`src/rtl/kbd_scan_ctrl_if.sv`:
```
// Keyboard port bundle: PS/2 byte input plus the processor-side FIFO port.
// The master drives scan bytes and read/clear strobes; the slave is kbd_scan_ctrl.
interface kbd_scan_ctrl_if #(
  parameter int DEPTH = 8
) ();
  localparam int CW = $clog2(DEPTH + 1);

  logic [7:0]    scan_code;
  logic          scan_valid;
  logic          rd_en;
  logic          clr_ovf;
  logic [7:0]    ascii_out;
  logic          empty;
  logic          full;
  logic [CW-1:0] count;
  logic          overflow;
  logic          shift_held;

  modport master (
    output scan_code, scan_valid, rd_en, clr_ovf,
    input  ascii_out, empty, full, count, overflow, shift_held
  );

  modport slave (
    input  scan_code, scan_valid, rd_en, clr_ovf,
    output ascii_out, empty, full, count, overflow, shift_held
  );
endinterface

```
`src/rtl/kbd_scan_ctrl.sv`:
```
// PS/2 set-2 scan-code sequencer: prefix FSM, shift tracking, key2ascii lookup, show-ahead FIFO.
// Optional macro LOWERCASE_EN: unshifted letters are pushed as lowercase.

module key2ascii (
  input  logic [7:0] code,
  output logic [7:0] ascii
);
  // 8'h2A marks "no printable mapping"; the caller drops it.
  always_comb begin
    ascii = 8'h2A;
    case (code)
      8'h1C: ascii = 8'h41;  8'h32: ascii = 8'h42;  8'h21: ascii = 8'h43;
      8'h23: ascii = 8'h44;  8'h24: ascii = 8'h45;  8'h2B: ascii = 8'h46;
      8'h34: ascii = 8'h47;  8'h33: ascii = 8'h48;  8'h43: ascii = 8'h49;
      8'h3B: ascii = 8'h4A;  8'h42: ascii = 8'h4B;  8'h4B: ascii = 8'h4C;
      8'h3A: ascii = 8'h4D;  8'h31: ascii = 8'h4E;  8'h44: ascii = 8'h4F;
      8'h4D: ascii = 8'h50;  8'h15: ascii = 8'h51;  8'h2D: ascii = 8'h52;
      8'h1B: ascii = 8'h53;  8'h2C: ascii = 8'h54;  8'h3C: ascii = 8'h55;
      8'h2A: ascii = 8'h56;  8'h1D: ascii = 8'h57;  8'h22: ascii = 8'h58;
      8'h35: ascii = 8'h59;  8'h1A: ascii = 8'h5A;
      8'h45: ascii = 8'h30;  8'h16: ascii = 8'h31;  8'h1E: ascii = 8'h32;
      8'h26: ascii = 8'h33;  8'h25: ascii = 8'h34;  8'h2E: ascii = 8'h35;
      8'h36: ascii = 8'h36;  8'h3D: ascii = 8'h37;  8'h3E: ascii = 8'h38;
      8'h46: ascii = 8'h39;
      8'h29: ascii = 8'h20;  8'h5A: ascii = 8'h0D;  8'h66: ascii = 8'h08;
      default: ascii = 8'h2A;
    endcase
  end
endmodule

module kbd_scan_ctrl #(
  parameter int DEPTH          = 8,
  parameter int TIMEOUT_CYCLES = 50000
) (
  input logic          clk,
  input logic          rst,
  kbd_scan_ctrl_if.slave bus
);
  localparam int AW = $clog2(DEPTH);
  localparam int CW = $clog2(DEPTH + 1);
  localparam int TW = $clog2(TIMEOUT_CYCLES + 1);

  typedef enum logic [1:0] {
    IDLE    = 2'd0,
    BRK     = 2'd1,
    EXT     = 2'd2,
    EXT_BRK = 2'd3
  } state_t;

  state_t        state_q, state_d;
  logic [TW-1:0] tmo_q, tmo_d;
  logic          shift_q, shift_d;
  logic          overflow_q, overflow_d;
  logic [AW-1:0] rd_ptr_q, rd_ptr_d;
  logic [AW-1:0] wr_ptr_q, wr_ptr_d;
  logic [CW-1:0] count_q, count_d;
  logic [7:0]    mem_q [DEPTH];

  logic [7:0] lut_ascii;
  logic [7:0] push_char;
  logic       push_req;
  logic       tmo_hit;
  logic       is_shift;
  logic       is_ignored;
  logic       fifo_full;
  logic       fifo_empty;
  logic       do_push;
  logic       do_pop;
  logic       ovf_set;

  key2ascii u_key2ascii (
    .code  (bus.scan_code),
    .ascii (lut_ascii)
  );

  assign is_shift   = (bus.scan_code == 8'h12) || (bus.scan_code == 8'h59);
  assign is_ignored = (bus.scan_code == 8'hAA) || (bus.scan_code == 8'hFA) ||
                      (bus.scan_code == 8'hFE) || (bus.scan_code == 8'hEE) ||
                      (bus.scan_code == 8'h00) || (bus.scan_code == 8'hFF);
  assign tmo_hit    = (state_q != IDLE) && (tmo_q == TW'(TIMEOUT_CYCLES));

  always_comb begin
    push_char = lut_ascii;
`ifdef LOWERCASE_EN
    if (!shift_q && (lut_ascii >= 8'h41) && (lut_ascii <= 8'h5A)) begin
      push_char = lut_ascii + 8'h20;
    end
`endif
  end

  // Prefix FSM: only scan_valid moves it, except the stale-prefix timeout.
  always_comb begin
    state_d  = state_q;
    shift_d  = shift_q;
    push_req = 1'b0;
    if (bus.scan_valid) begin
      case (state_q)
        IDLE: begin
          if (bus.scan_code == 8'hF0) begin
            state_d = BRK;
          end else if (bus.scan_code == 8'hE0) begin
            state_d = EXT;
          end else if (is_shift) begin
            shift_d = 1'b1;
          end else if (!is_ignored && (lut_ascii != 8'h2A)) begin
            push_req = 1'b1;
          end
        end
        BRK: begin
          state_d = IDLE;
          if (is_shift) begin
            shift_d = 1'b0;
          end
        end
        EXT: begin
          state_d = (bus.scan_code == 8'hF0) ? EXT_BRK : IDLE;
        end
        EXT_BRK: begin
          state_d = IDLE;
        end
        default: begin
          state_d = IDLE;
        end
      endcase
    end else if (tmo_hit) begin
      state_d = IDLE;
    end
  end

  always_comb begin
    tmo_d = tmo_q + 1'b1;
    if (bus.scan_valid || (state_q == IDLE) || tmo_hit) begin
      tmo_d = '0;
    end
  end

  // A pop in the same cycle frees the slot, so a push onto a full FIFO still lands.
  always_comb begin
    fifo_full  = (count_q == CW'(DEPTH));
    fifo_empty = (count_q == '0);
    do_pop     = bus.rd_en && !fifo_empty;
    do_push    = push_req && (!fifo_full || do_pop);
    ovf_set    = push_req && fifo_full && !do_pop;

    rd_ptr_d = do_pop  ? rd_ptr_q + 1'b1 : rd_ptr_q;
    wr_ptr_d = do_push ? wr_ptr_q + 1'b1 : wr_ptr_q;

    count_d = count_q;
    case ({do_push, do_pop})
      2'b10:   count_d = count_q + 1'b1;
      2'b01:   count_d = count_q - 1'b1;
      default: count_d = count_q;
    endcase

    overflow_d = overflow_q;
    if (ovf_set) begin
      overflow_d = 1'b1;
    end else if (bus.clr_ovf) begin
      overflow_d = 1'b0;
    end
  end

  always_ff @(posedge clk) begin
    if (rst) begin
      state_q    <= IDLE;
      tmo_q      <= '0;
      shift_q    <= 1'b0;
      overflow_q <= 1'b0;
      rd_ptr_q   <= '0;
      wr_ptr_q   <= '0;
      count_q    <= '0;
    end else begin
      state_q    <= state_d;
      tmo_q      <= tmo_d;
      shift_q    <= shift_d;
      overflow_q <= overflow_d;
      rd_ptr_q   <= rd_ptr_d;
      wr_ptr_q   <= wr_ptr_d;
      count_q    <= count_d;
    end
  end

  always_ff @(posedge clk) begin
    if (do_push) begin
      mem_q[wr_ptr_q] <= push_char;
    end
  end

  assign bus.ascii_out  = fifo_empty ? 8'h00 : mem_q[rd_ptr_q];
  assign bus.empty      = fifo_empty;
  assign bus.full       = fifo_full;
  assign bus.count      = count_q;
  assign bus.overflow   = overflow_q;
  assign bus.shift_held = shift_q;

endmodule

```
`src/flat_wrapper.sv`:
```
// flat-port wrapper written by rule: the top's interface ports become plain ports
module kbd_scan_ctrl_flat 
#(
  parameter int DEPTH          = 8,
  parameter int TIMEOUT_CYCLES = 50000
)
  (clk, rst, bus_scan_code, bus_scan_valid, bus_rd_en, bus_clr_ovf, bus_ascii_out, bus_empty, bus_full, bus_count, bus_overflow, bus_shift_held);
  kbd_scan_ctrl_if #(.DEPTH(DEPTH)) bus_i ();
  input logic clk;
  input logic rst;
  input wire logic [$bits(bus_i.scan_code)-1:0] bus_scan_code;
  input wire logic [$bits(bus_i.scan_valid)-1:0] bus_scan_valid;
  input wire logic [$bits(bus_i.rd_en)-1:0] bus_rd_en;
  input wire logic [$bits(bus_i.clr_ovf)-1:0] bus_clr_ovf;
  output wire logic [$bits(bus_i.ascii_out)-1:0] bus_ascii_out;
  output wire logic [$bits(bus_i.empty)-1:0] bus_empty;
  output wire logic [$bits(bus_i.full)-1:0] bus_full;
  output wire logic [$bits(bus_i.count)-1:0] bus_count;
  output wire logic [$bits(bus_i.overflow)-1:0] bus_overflow;
  output wire logic [$bits(bus_i.shift_held)-1:0] bus_shift_held;
  assign bus_i.scan_code = bus_scan_code;
  assign bus_i.scan_valid = bus_scan_valid;
  assign bus_i.rd_en = bus_rd_en;
  assign bus_i.clr_ovf = bus_clr_ovf;
  assign bus_ascii_out = bus_i.ascii_out;
  assign bus_empty = bus_i.empty;
  assign bus_full = bus_i.full;
  assign bus_count = bus_i.count;
  assign bus_overflow = bus_i.overflow;
  assign bus_shift_held = bus_i.shift_held;
  kbd_scan_ctrl #(.DEPTH(DEPTH), .TIMEOUT_CYCLES(TIMEOUT_CYCLES)) u_core (.clk(clk), .rst(rst), .bus(bus_i));
endmodule
```
`config.mk`:
```
export PLATFORM = asap7
export DESIGN_NAME = kbd_scan_ctrl_flat
export DESIGN_NICKNAME = d
export VERILOG_FILES = /design/src/rtl/kbd_scan_ctrl_if.sv /design/src/rtl/kbd_scan_ctrl.sv /design/src/flat_wrapper.sv
export SDC_FILE = /design/constraint.sdc
export NUM_CORES = 1
export LEC_CHECK = 0
export BUFFER_PORTS_ARGS = -buffer_cell BUFx2_ASAP7_75t_R
export CAP_MARGIN = 20
export CORE_UTILIZATION = 62
export CORNER = TC
export CTS_CLUSTER_DIAMETER = 8
export DETAILED_ROUTE_END_ITERATION = 12
export GPL_ROUTABILITY_DRIVEN = 0
export GPL_TIMING_DRIVEN = 0
export HOLD_SLACK_MARGIN = 2.0
export PLACE_DENSITY_LB_ADDON = 0.15
export SLEW_MARGIN = 20
export SYNTH_ARGS = -nofsm -noshare
export SYNTH_HDL_FRONTEND = slang
export SYNTH_SLANG_ARGS = --single-unit
```
`constraint.sdc`:
```
# times in ps, capacitances in fF
create_clock -name clk -period 510 [get_ports clk]
set_input_delay 25.5 -clock clk [delete_from_list [all_inputs] [get_ports clk]]
set_output_delay 25.5 -clock clk [all_outputs]
set_load 1 [all_outputs]
```
-- After elaboration in Yosys (flattened, before gate mapping)
Memories as Yosys holds them, arrays and structs flattened. A register that Yosys moved wholly into a read port is not among the register bits.
Cells that the tools add are included.
- memory bits (writable): 64
- bits of input ports: 13
- register bits: 30
- memories kept: 2
- bits in read-only memories: 896
- eq/ne operators: 22
- muxes and demuxes: 26
- reductions and logical operators: 31
- add/sub/neg operators: 5
- memory list (name ; words ; width ; read ports ; clocked after Yosys merged registers in ; wr ports ; RTL line ; RTL):
    (name not given) ; 128 ; 7 ; 1 ; 0 ; 0 ; kbd_scan_ctrl.sv:11 ; case (code)
    u_core.mem_q ; 8 ; 8 ; 1 ; 1 ; 1 ; kbd_scan_ctrl.sv:57 ; logic [7:0] mem_q [DEPTH];
- operators by type and width (operator ; number):
    8-bit == test (second input constant) ; 7
    16-bit by 1-bit adder with 16-bit output (second input constant) ; 1
    16-bit == test (second input constant) ; 1
    8-bit two-way mux ; 2
    1-bit two-way mux ; 14
    2-bit two-way mux ; 5
    2-bit nonzero test ; 5
    1-bit logical OR ; 9
    8-bit by 5-bit == test with 1-bit output (second input constant) ; 1
    8-bit by 7-bit == test with 1-bit output (second input constant) ; 1
    8-bit logical NOT ; 1
    8-bit by 6-bit != test with 1-bit output (second input constant) ; 1
    4-bit one-hot mux with 2 select lines ; 1
    3-bit by 1-bit adder with 3-bit output (second input constant) ; 2
    2-bit == test (second input constant) ; 3
    1-bit logical AND ; 6
    3-bit two-way mux ; 2
    2-bit one-hot mux with 3 select lines ; 1
    6-bit AND reduction ; 1
    4-bit by 1-bit adder with 4-bit output (second input constant) ; 1
    2-bit by 1-bit == test with 1-bit output (second input constant) ; 2
    4-bit == test (second input constant) ; 1
    1-bit logical NOT ; 4
    4-bit logical NOT ; 1
    8 further kinds ; 11

-- Longest topological paths before layout
Gate-level depths: netlist of run 1.
- word-level depth: 17
- mapped depth: 13
- mapped depth without buffers: 11

-- Hierarchy
Synthesis of run 1 repeated with hierarchy kept, for this count alone.
- cells, all modules: 712
- area total of the unflattened synthesis: 85.308 µm²
- by module, submodules not included (module ; sequential area each (µm²) ; times used ; cells each ; area an instance (µm²)):
    kbd_scan_ctrl ; 28.285 ; 1 ; 587 ; 72.710
    key2ascii ; 0.000 ; 1 ; 125 ; 12.597

-- Worst setup path before layout of run 1
Ideal clock, no wire load.
- kind: input -> register
- from: in bus_scan_code[0]
- to: reg u_core.count_q[2] (netlist: u_core.bus.count[2])
- stages: 13
- buffers on the path: 2
- library setup time: 5.8 ps
- slack: 100.0 ps
- data arrival time: 404.2 ps
- required time: 504.2 ps
- cells stage by stage: BUFx6f BUFx6f NAND3x1 AO221x1 AND5x1 AOI21x1 AND3x2 AOI21x1 NOR2x1 FAx1 NAND2x1 OA221x2 AO21x1
- word-level cells in the longest chain between the ends: 17
- elaborated cells between the ends (all ways): 32
- those cells by class: eq/ne (12); mux (8); reduce/logical (11); memory (1)
- RTL lines (item ; RTL line ; RTL):
    from (decl) ; flat_wrapper.sv:11 ; input wire logic [$bits(bus_i.scan_code)-1:0] bus_scan_code;
    parallel branches: the longest is 11 deep, another holds memory read 128 x 7 bit ; -- ;
    1-bit two-way mux * ; kbd_scan_ctrl.sv:99 ; if (bus.scan_code == 8'hF0) begin
    1-bit two-way mux * ; kbd_scan_ctrl.sv:97 ; case (state_q)
    1-bit two-way mux * ; kbd_scan_ctrl.sv:96 ; if (bus.scan_valid) begin
    1-bit logical AND * ; kbd_scan_ctrl.sv:142 ; do_push = push_req && (!fifo_full || do_pop);
    2-bit by 1-bit == test with 1-bit output / 2-bit == test (equally long branches) ; kbd_scan_ctrl.sv:149 ; case ({do_push, do_pop})
    4-bit one-hot mux with 2 select lines / 2-bit nonzero test (equally long branches) ; -- ;
    to (signal assigned) ; kbd_scan_ctrl.sv:179 ; count_q <= count_d;
    to (decl) ; kbd_scan_ctrl.sv:56 ; logic [CW-1:0] count_q, count_d;
Every way passes the cells marked *.
A chain may end at the register's enable or synchronous reset.

-- Worst setup path after layout of run 1
- from: reg u_core.tmo_q[0]
- to: reg u_core.tmo_q[15]
- word-level cells in the longest chain between the ends: 4
- elaborated cells between the ends (all ways): 5
- those cells by class: add/sub (1); eq/ne (1); reduce/logical (3)
- RTL lines (item ; RTL line ; RTL):
    from (decl) ; kbd_scan_ctrl.sv:51 ; logic [TW-1:0] tmo_q, tmo_d;
    from (signal assigned) ; kbd_scan_ctrl.sv:174 ; tmo_q <= tmo_d;
    parallel branches: the longest is 4 deep, another holds 16-bit by 1-bit adder with 16-bit output ; -- ;
Several ways; the timed one is not identified.

==> flow_metrics.tcl, run 1 <==
set metrics [dict create \
    cp_top_family "simple AND/OR/NAND/NOR gates" \
    synthArstFlopShare_pct 0 \
    power_density_nw_per_um2 7810 \
    worstReg2RegEnd "u_core.tmo_q[15]" \
    fin_crit_ps 407 \
    start_util_pct 64.3 \
    cp.arrival_ps 462 \
    die-width_um 13.1 \
    antenna_left 0 \
    post-route-drc-count 0 \
    num_vias 5719 \
    path_cells "OR5x1 -> OR4x1 -> OR3x1 -> OR2x2 -> OR3x1 -> OR3x1 -> XNOR2x2 -> AND2x2" \
    reg2reg_depth 8 \
    drive_gt1_share_pct 35.8 \
    netlist_area_sq_um 76.9 \
    p_leak_nw 78.6 \
    clkLatencyLatePin_ps 66 \
    relSlewSlack_pct 55.4 \
    ys_seq_area_share_pct 33.8 \
    syn-num-nets 642 \
    cts_made_buffers 9 \
    cp_max_fo 6 \
    wl_m4_um 145 \
    ir_worst_vdd_uv 6320 \
    top_layer "M5" \
    synth_ff_type "DFFHQNx1" \
    cpPeakStageDelay_ps 74 \
    clkTransAtPathRegs_ps 28 \
    m2_length_um 552 \
    clock.fmax_ghz 2.46 \
    layout_commonest_cell "DFFHQNx1" \
    fp.coreArea_sq_um 120 \
    drv_slew 0 \
    place_hpwl_um 1150 \
    cts_tree "done" \
    grt_overflow 0 \
    r2r-start "u_core.tmo_q[0]" \
    period_share_pct 79.8 \
    area_growth_pct 8.76 \
    grt_first_pass_wirelength_um 2500 \
    worstSetupPathType "register to register" \
    final_nets 680 \
    finalPower_mw 0.653 \
    io_buffers 23 \
    grt_max_degree 16 \
    maxCapViolations 0 \
    worst_setup_path_start_kind "register" \
    first_pass_iters 4 \
    whs_ps 7.15 \
    clock_skew_ps 4.81 \
    worstMarginPinSlew_ps 143 \
    mostFrequentLayoutCells "DFFHQNx1, NAND2x1, BUFx2, OA21x2, INVx1" \
    wl_m3_um 801 \
    dieArea_sq_um 173 \
    grt.total_usage_pct 10.9 \
    via_per_inst 7.63 \
    r2r_slack_ps 103 \
    drt_iter0_drc 123 \
    hold_viol_final 0 \
    yosysUniqueCellTypes 38 \
    grt_pass1_vias 5257 \
    synth_area_per_cell_sq_um 0.122 \
    avgRoutedWirePerCell_um 2.05 \
    hold_class "primary input to register" \
    row_count 40 \
    netlist_instances 628 \
    root_buffer "BUFx4" \
    synth_seq_cells 89 \
    hold_depth 4 \
    min-delay-start "rst" \
    critPathSlowestCell "DFFHQNx1" \
    endpoint_kind "register" \
    cts_setup_buffers 0 \
    final.setup.tns_ps 0 \
    totalWireLength_um 1540 \
    rsz0062_at_grt "false" \
    dieHeight_um 13.1 \
    antenna_cells 0 \
    h-tree-depth 3 \
    cts.sinks 89 \
    hold_end "u_core.bus.count[1]" \
    status "complete, no violations" \
    critPathBufInv 0 \
    cp_common_cell "OR3x1" \
    cp_data_required_time_ps 565 \
    clockBufferDepth 2 \
    io_pins 29 \
    ys.warnings.count 1 \
    setup_viol 0 \
]
-- sequential cells by signal, indices dropped and copies added (netlist names), named ones only --
name,flops
u_core.bus.overflow,1
u_core.state_q,2
u_core.bus.shift_held,1
u_core.rd_ptr_q,3
u_core.tmo_q,16
u_core.wr_ptr_q,3
u_core.bus.count,4
u_core.mem_q,56
-- worst max path at each step --
stage / start / end / slack [ps] / cells past startpoint
finish: u_core.tmo_q[0] / u_core.tmo_q[15] / 103 / 8
global route: u_core.tmo_q[0] / u_core.tmo_q[15] / 94 / 8
CTS: u_core.tmo_q[0] / u_core.tmo_q[15] / 104 / 8
detailed placement: bus_scan_code[2] / u_core.bus.count[2] / 46 / 13
global placement: bus_scan_code[2] / u_core.bus.count[2] / 54 / 13
floorplan: bus_scan_code[0] / u_core.bus.count[2] / 100 / 13
-- metal layers --
layer  up-vias  GRT usage, %
M7           -             0
M3         350          22.9
M5           0          2.89
M6           0             0
M1        2261             -
M4          37          2.58
M2        3071          24.2
-- layout make-up --
| class | instances | area, sq um |
|---|---|---|
| inverter | 59 | 2.64 |
| sequential | 89 | 26.0 |
| clock inverter | 3 | 0.525 |
| tie | 1 | 0.0437 |
| tap | 80 | 2.33 |
| clock buffer | 12 | 1.91 |
| timing repair buffer | 27 | 1.97 |
| buffer | 40 | 3.46 |
| multi-input combinational | 439 | 44.8 |
| fill | 623 | 35.9 |
-- synth_stat cells (2+ instances only) --
master | number | area (sq um)
DFFHQNx1 | 89 | 26.0
NAND2x1 | 87 | 7.61
OA21x2 | 60 | 6.12
INVx1 | 58 | 2.54
AND3x1 | 39 | 3.41
AO21x1 | 38 | 3.32
OA211x2 | 38 | 4.43
OR3x1 | 34 | 2.97
BUFx2 | 33 | 2.41
AND2x2 | 23 | 2.01
NOR2x1 | 18 | 1.57
OR2x2 | 15 | 1.31
OAI21x1 | 14 | 1.63
AND4x1 | 8 | 0.816
AO211x2 | 8 | 1.87
AO32x1 | 8 | 0.933
OR4x1 | 8 | 0.816
AND5x1 | 6 | 0.700
AO221x1 | 5 | 0.729
XOR2x2 | 5 | 0.802
AO22x1 | 4 | 0.525
AOI211x1 | 4 | 0.700
AOI21x1 | 4 | 0.467
BUFx6f | 4 | 0.583
AND3x2 | 2 | 0.204
NAND2x2 | 2 | 0.292
OR5x1 | 2 | 0.233
XNOR2x2 | 2 | 0.321
-- kinds of logic (layout without fill, tap and decap cells) --
| kind of cell | count (synthesis) | count (layout) | share of synthesized area (%) |
|---|---|---|---|
| AOI/OAI and AO/OA | 186 | 186 | 27.8 |
| xor gates and xnor gates | 7 | 7 | 1.46 |
| other | 1 | 1 | 0.0569 |
| buffers and inverters | 99 | 141 | 7.93 |
| and+or+nand+nor | 245 | 245 | 28.8 |
| DFF | 89 | 89 | 33.8 |
| adders and majority gates | 1 | 1 | 0.266 |
-- per-stage QoR --
stage | instances | cell area [sq um] | utilization, % | setup WS (ps)
floorplan | 628 | 76.9 | - | 100
detailed placement | 731 | 80.9 | 67.7 | 45.7
CTS | 750 | 83.6 | 69.9 | 104
finish | 750 | 83.6 | 69.9 | 103
global placement | 731 | 80.9 | 67.7 | 54.1
global route | 750 | 83.6 | 69.9 | 94.5
-- power by group --
group	internal, mW	total [mW]	leakage [nW]	switching [mW]
clock network	0.0782	0.153	3.02	0.0750
registers	0.243	0.261	19.4	0.0180
logic	0.120	0.239	56.2	0.118
total	0.441	0.653	78.6	0.211
-- tightest hold or removal path, cell delays in order --
cell and delay (ps):
BUFx2 13, BUFx2 23, BUFx2 21, AOI211x1 8
-- repair_timing --
action / 4_1_cts / 5_1_grt
hold buffers: 4 / 0
hold endpoints to repair: 3 / 0
gates resized for setup: 0 / 0
setup endpoints to repair: 0 / 0
Power figures use the tool's default switching activity.
==> run 2: changes to the inputs <==
==> constraint.sdc (replaced) <==
# times in ps, capacitances in fF
create_clock -name clk -period 400 [get_ports clk]
set_input_delay 20 -clock clk [delete_from_list [all_inputs] [get_ports clk]]
set_output_delay 20 -clock clk [all_outputs]
set_load 1 [all_outputs]
==> run 2 against run 1 <==
Effect of this change: worst hold slack lost 1.1 ps; count of clock-buffer cells in the layout is 1 higher; design area grew 0.82%; critical path type unchanged; largest power group unchanged.
==> flow_metrics.tcl, run 2 (synthesis gave the netlist of run 1 again) <==
set metrics [dict create \
    status "complete, no violations" \
    swShare_pct 33.1 \
    totalWireLength_um 1510 \
    grt.total_usage_pct 10.6 \
    drv_slew 0 \
    final_nets 688 \
    antenna_left 0 \
    grt_overflow 0 \
    drt_iter0_drc 131 \
    worst_slack_ps 7.50 \
    clockBufferDepth 2 \
    row_count 40 \
    root_buffer "BUFx4" \
    fillers 601 \
    place_hpwl_um 1120 \
    hold_class "primary input to register" \
    p_clk_share_pct 20.9 \
    worstMarginPinSlew_ps 142 \
    area_growth_pct 9.65 \
    avgRoutedWirePerCell_um 1.99 \
    clock.fmax_ghz 2.55 \
    p_leak_nw 79.3 \
    top_layer "M5" \
    whs_ps 6.02 \
    cp_max_fo 4 \
    dieHeight_um 13.1 \
    switchingPower_mw 0.267 \
    fp.coreArea_sq_um 120 \
    clkTransAtPathRegs_ps 29 \
    grt_max_degree 16 \
    cp.arrival_ps 447 \
    cp_data_required_time_ps 454 \
    cts_tree "done" \
    grt_first_pass_wirelength_um 2460 \
    placed_cells 731 \
    regMostFlops "u_core.mem_q" \
    maxCapViolations 0 \
    cts_made_buffers 9 \
    first_pass_iters 2 \
    layout_commonest_cell "DFFHQNx1" \
    largest_reg_flops 56 \
    wl_m3_um 780 \
    worstSetupPathType "register to register" \
    dieArea_sq_um 173 \
    dp_slack_ps -63.3 \
    io_pins 29 \
    mostFrequentLayoutCells "DFFHQNx1, NAND2x1, BUFx2" \
    final.setup.tns_ps 0 \
    via_per_inst 7.59 \
    cts.sinks 89 \
    h-tree-depth 3 \
    antenna_cells 0 \
    setup_viol 0 \
    power_density_nw_per_um2 9570 \
    io_buffers 23 \
    ir_worst_vdd_uv 6590 \
    rsz0062_at_grt "false" \
    dpl_cell_area_sq_um 81.1 \
    final_area_sq_um 84.3 \
    endpoint_kind "register" \
    period_share_pct 98.1 \
    grt_pass1_vias 5195 \
    drive_gt1_share_pct 36.8 \
    start_util_pct 64.3 \
    die-width_um 13.1 \
    clock_skew_ps 5.25 \
    pwr-share-comb_pct 37.9 \
    worst_setup_path_start_kind "register" \
    clkLatencyLatePin_ps 67 \
    stdcell_count 759 \
    power.internal_mw 0.540 \
    hold_viol_final 0 \
    p_seq_share_pct 41.3 \
    post-route-drc-count 0 \
    ctsResizeCount 0 \
    wl_m4_um 134 \
    fin_crit_ps 392 \
    m2_length_um 571 \
    relSlewSlack_pct 55.7 \
    num_vias 5762 \
]
==> run 2: cell count changes in the layout (fill, tap and decap cells not counted) <==
cell,delta
BUFx2,+2
BUFx24,-2
BUFx3,+7
CKINVDCx6p67,-1
CKINVDCx5p33,+2
AND5x1,-1
INVx3,-1
BUFx10,+2
AND5x2,+1
==> run 2: layer usage <==
layer / track usage, % / vias up
M6: 0 / 0
M1: - / 2278
M3: 22.0 / 361
M7: 0 / -
M5: 2.49 / 0
M2: 24.6 / 3101
M4: 2.01 / 22
==> run 2: power by group through the flow <==
stage	Clock [mW]	Sequential, mW	Combinational [mW]
5_1_grt	0.176	0.335	0.319
6_report	0.168	0.333	0.306
3_5_place_dp	0	0.345	0.301
2_1_floorplan	0	0.342	0.240
4_1_cts	0.168	0.333	0.304
3_3_place_gp	0	0.344	0.297
==> run 2: layout make-up <==
cell class                 instances  area (sq um)  area share [%]
clock buffer                      13          1.52            1.80
clock inverter                     3         0.744           0.882
inverter                          59          2.64            3.13
multi-input combinational        439          45.0            53.3
tie                                1        0.0437          0.0519
buffer                            40          3.46            4.10
timing repair buffer              35          2.65            3.15
tap                               80          2.33            2.77
sequential                        89          26.0            30.8
==> run 2: what timing repair did <==
action,in CTS,in global routing
hold buffers,5,0
setup buffers,3,4
endpoints found under the setup margin,1,1
pin swaps,1,1
hold endpoints to repair,5,0
==> run 2: stage by stage <==
step | utilization [%] | power [mW]
after floorplan | - | 0.582
after global placement | 67.8 | 0.642
after detailed placement | 67.8 | 0.646
after CTS | 70.2 | 0.805
after global routing | 70.5 | 0.829
final | 70.5 | 0.807
==> run 2: final timing paths <==
kind,startpoint,slack [ps],to,cells after the start
worst max register to register,u_core.tmo_q[2],8,u_core.tmo_q[15],8
worst max-delay path,u_core.tmo_q[2],8,u_core.tmo_q[15],8
worst min register to register,u_core.mem_q[1][4],65,u_core.mem_q[1][4],2
worst min-delay path,bus_clr_ovf,6,u_core.bus.overflow,5
==> run 2: critical path, stage by stage, from the launching register on <==
cell and delay (ps):
DFFHQNx1 68, OR5x1 55, OR4x1 51, OR3x1 42
OR2x2 33, OR3x1 42, OR3x1 38, XNOR2x2 31
AND2x2 19
==> run 3: changes to the inputs <==
--- a/config.mk
+++ b/config.mk
@@ -7,7 +7,7 @@
 export LEC_CHECK = 0
 export BUFFER_PORTS_ARGS = -buffer_cell BUFx2_ASAP7_75t_R
 export CAP_MARGIN = 20
-export CORE_UTILIZATION = 62
+export CORE_UTILIZATION = 25
 export CORNER = TC
 export CTS_CLUSTER_DIAMETER = 8
 export DETAILED_ROUTE_END_ITERATION = 12
@@ -15,7 +15,7 @@
 export GPL_TIMING_DRIVEN = 0
 export HOLD_SLACK_MARGIN = 2.0
 export PLACE_DENSITY_LB_ADDON = 0.15
-export SLEW_MARGIN = 20
+export SLEW_MARGIN = 5
 export SYNTH_ARGS = -nofsm -noshare
 export SYNTH_HDL_FRONTEND = slang
 export SYNTH_SLANG_ARGS = --single-unit
==> run 3 against run 2 <==
Effect of this change: via count is 0.45% lower; worst hold slack worse by 0.70 ps; global-route usage is 4.8 points lower; sequential cell count stayed put; non-clock buffer count is 3 lower; combinational power is 2% higher; design area is 0.99% higher; sequential power hardly changed; sequential share of layout area is 0.30 points lower; wire length is 19% higher; die area is 120% higher; critical endpoint unchanged.
==> flow_metrics.tcl, run 3 (synthesis gave the netlist of run 1 again) <==
set metrics [dict create \
    status "complete, no violations" \
    cp.arrival_ps 445 \
    worstMarginPinSlew_ps 152 \
    num_vias 5736 \
    final_nets 685 \
    grt_pass1_vias 5266 \
    p_clk_share_pct 21.8 \
    post-route-drc-count 0 \
    power.internal_mw 0.551 \
    io_pins 29 \
    drt_iter0_drc 125 \
    period_share_pct 97.4 \
    endpoint_kind "register" \
    dp_slack_ps -75.5 \
    drv_slew 0 \
    clkLatencyLatePin_ps 66 \
    totalWireLength_um 1800 \
    grt_first_pass_wirelength_um 2790 \
    cp_common_cell "OR3x1" \
    clock_skew_ps 4.62 \
    cp_data_required_time_ps 456 \
    first_pass_iters 4 \
    m2_length_um 843 \
    antenna_left 0 \
    critPathSlowestCell "DFFHQNx1" \
    dieHeight_um 19.5 \
    relSlewSlack_pct 52.6 \
    setup_viol 0 \
    dieArea_sq_um 382 \
    final_area_sq_um 85.1 \
    clockBufferDepth 2 \
    switchingPower_mw 0.272 \
    wl_m3_um 828 \
    regMostFlops "u_core.mem_q" \
    fp.coreArea_sq_um 302 \
    clock.fmax_ghz 2.57 \
    hold_class "primary input to register" \
    row_count 64 \
    grt.total_usage_pct 5.74 \
    drive_gt1_share_pct 36.4 \
    p_seq_share_pct 40.5 \
    p_leak_nw 79.1 \
    cts_tree "done" \
    power_density_nw_per_um2 9670 \
    worst_setup_path_start_kind "register" \
    swShare_pct 33.0 \
    cpPeakStageDelay_ps 66 \
    maxCapViolations 0 \
    grt_max_degree 15 \
    place_hpwl_um 1320 \
    hold_viol_final 0 \
    avgRoutedWirePerCell_um 2.24 \
    io_buffers 23 \
    worstSetupPathType "register to register" \
    h-tree-depth 3 \
    ir_worst_vdd_uv 2560 \
    rsz0062_at_grt "false" \
    path_cells "OR5x1 -> OR4x1 -> OR3x1 -> OR2x2 -> OR3x1 -> OR3x1 -> XNOR2x2 -> AND2x2" \
    dpl_cell_area_sq_um 82.5 \
    r2r_slack_ps 10 \
    clkTransAtPathRegs_ps 28 \
    cts.sinks 89 \
    antenna_cells 0 \
    start_util_pct 25.4 \
    worst_slack_ps 10.5 \
    mostFrequentLayoutCells "DFFHQNx1, NAND2x1, BUFx2" \
    area_growth_pct 10.7 \
    wl_m4_um 112 \
    cp_max_fo 4 \
    fin_crit_ps 390 \
    die-width_um 19.5 \
    whs_ps 5.32 \
    via_per_inst 7.14 \
    pwr-share-comb_pct 37.7 \
    grt_overflow 0 \
    largest_reg_flops 56 \
    layout_commonest_cell "DFFHQNx1" \
    fillers 1366 \
    cts_made_buffers 9 \
    root_buffer "BUFx4" \
]
==> run 3: final timing paths <==
path / depth (start not counted) / from / to
worst max-delay path: 8 / u_core.tmo_q[3] / u_core.tmo_q[15]
worst min-delay path: 4 / bus_rd_en / u_core.bus.overflow
worst max register to register: 8 / u_core.tmo_q[3] / u_core.tmo_q[15]
worst min register to register: 2 / u_core.mem_q[5][2] / u_core.mem_q[5][2]
==> run 3: metal layers <==
| layer | track usage (%) | up-vias | share of wire, % |
|---|---|---|---|
| M2 | 14.8 | 3205 | 47 |
| M6 | 0 | 0 | 0 |
| M4 | 1.56 | 13 | 6.2 |
| M1 | - | 2271 | - |
| M3 | 10.7 | 245 | 46 |
| M7 | 0 | - | 0 |
| M5 | 0.840 | 2 | 0.89 |
==> run 3: power groups by stage <==
stage          logic [mW]  registers (mW)  clock network (mW)
2_1_floorplan       0.240           0.342                   0
3_3_place_gp        0.308           0.345                   0
3_5_place_dp        0.309           0.345                   0
4_1_cts             0.312           0.333               0.183
5_1_grt             0.327           0.335               0.190
6_report            0.311           0.333               0.180
==> run 3: worst max-delay path: cells and delay by family, from the launching register on <==
family	cells	cell delay, ps
and+or+nand+nor	7	282
DFF	1	66
xor gates and xnor gates	1	30
==> run 3: repair_timing <==
action	in CTS	in global routing
hold buffers	5	0
resized for setup	0	0
endpoints found under the hold margin	3	0
setup buffers	2	2
setup endpoints to repair	2	1
pin swaps	1	1
==> run 3: cell type report <==
| class | instances | area (sq um) | share of cell area, % |
|---|---|---|---|
| Clock inverter | 2 | 0.204 | 0.240 |
| Clock buffer | 13 | 1.75 | 2.06 |
| Tie cell | 1 | 0.0437 | 0.0514 |
| Buffer | 40 | 3.46 | 4.06 |
| Multi-Input combinational cell | 439 | 45.0 | 52.8 |
| Tap cell | 128 | 3.73 | 4.38 |
| Timing Repair Buffer | 32 | 2.39 | 2.81 |
| Inverter | 59 | 2.64 | 3.10 |
| Sequential cell | 89 | 26.0 | 30.5 |
==> run 3: through the flow <==
stage          instances  TNS (ps)  util [%]  total power, mW
2_1_floorplan        628         0         -            0.582
3_3_place_gp         779      -523      27.3            0.653
3_5_place_dp         779      -538      27.3            0.654
4_1_cts              801         0      28.1            0.829
5_1_grt              803         0      28.2            0.853
6_report             803         0      28.2            0.824
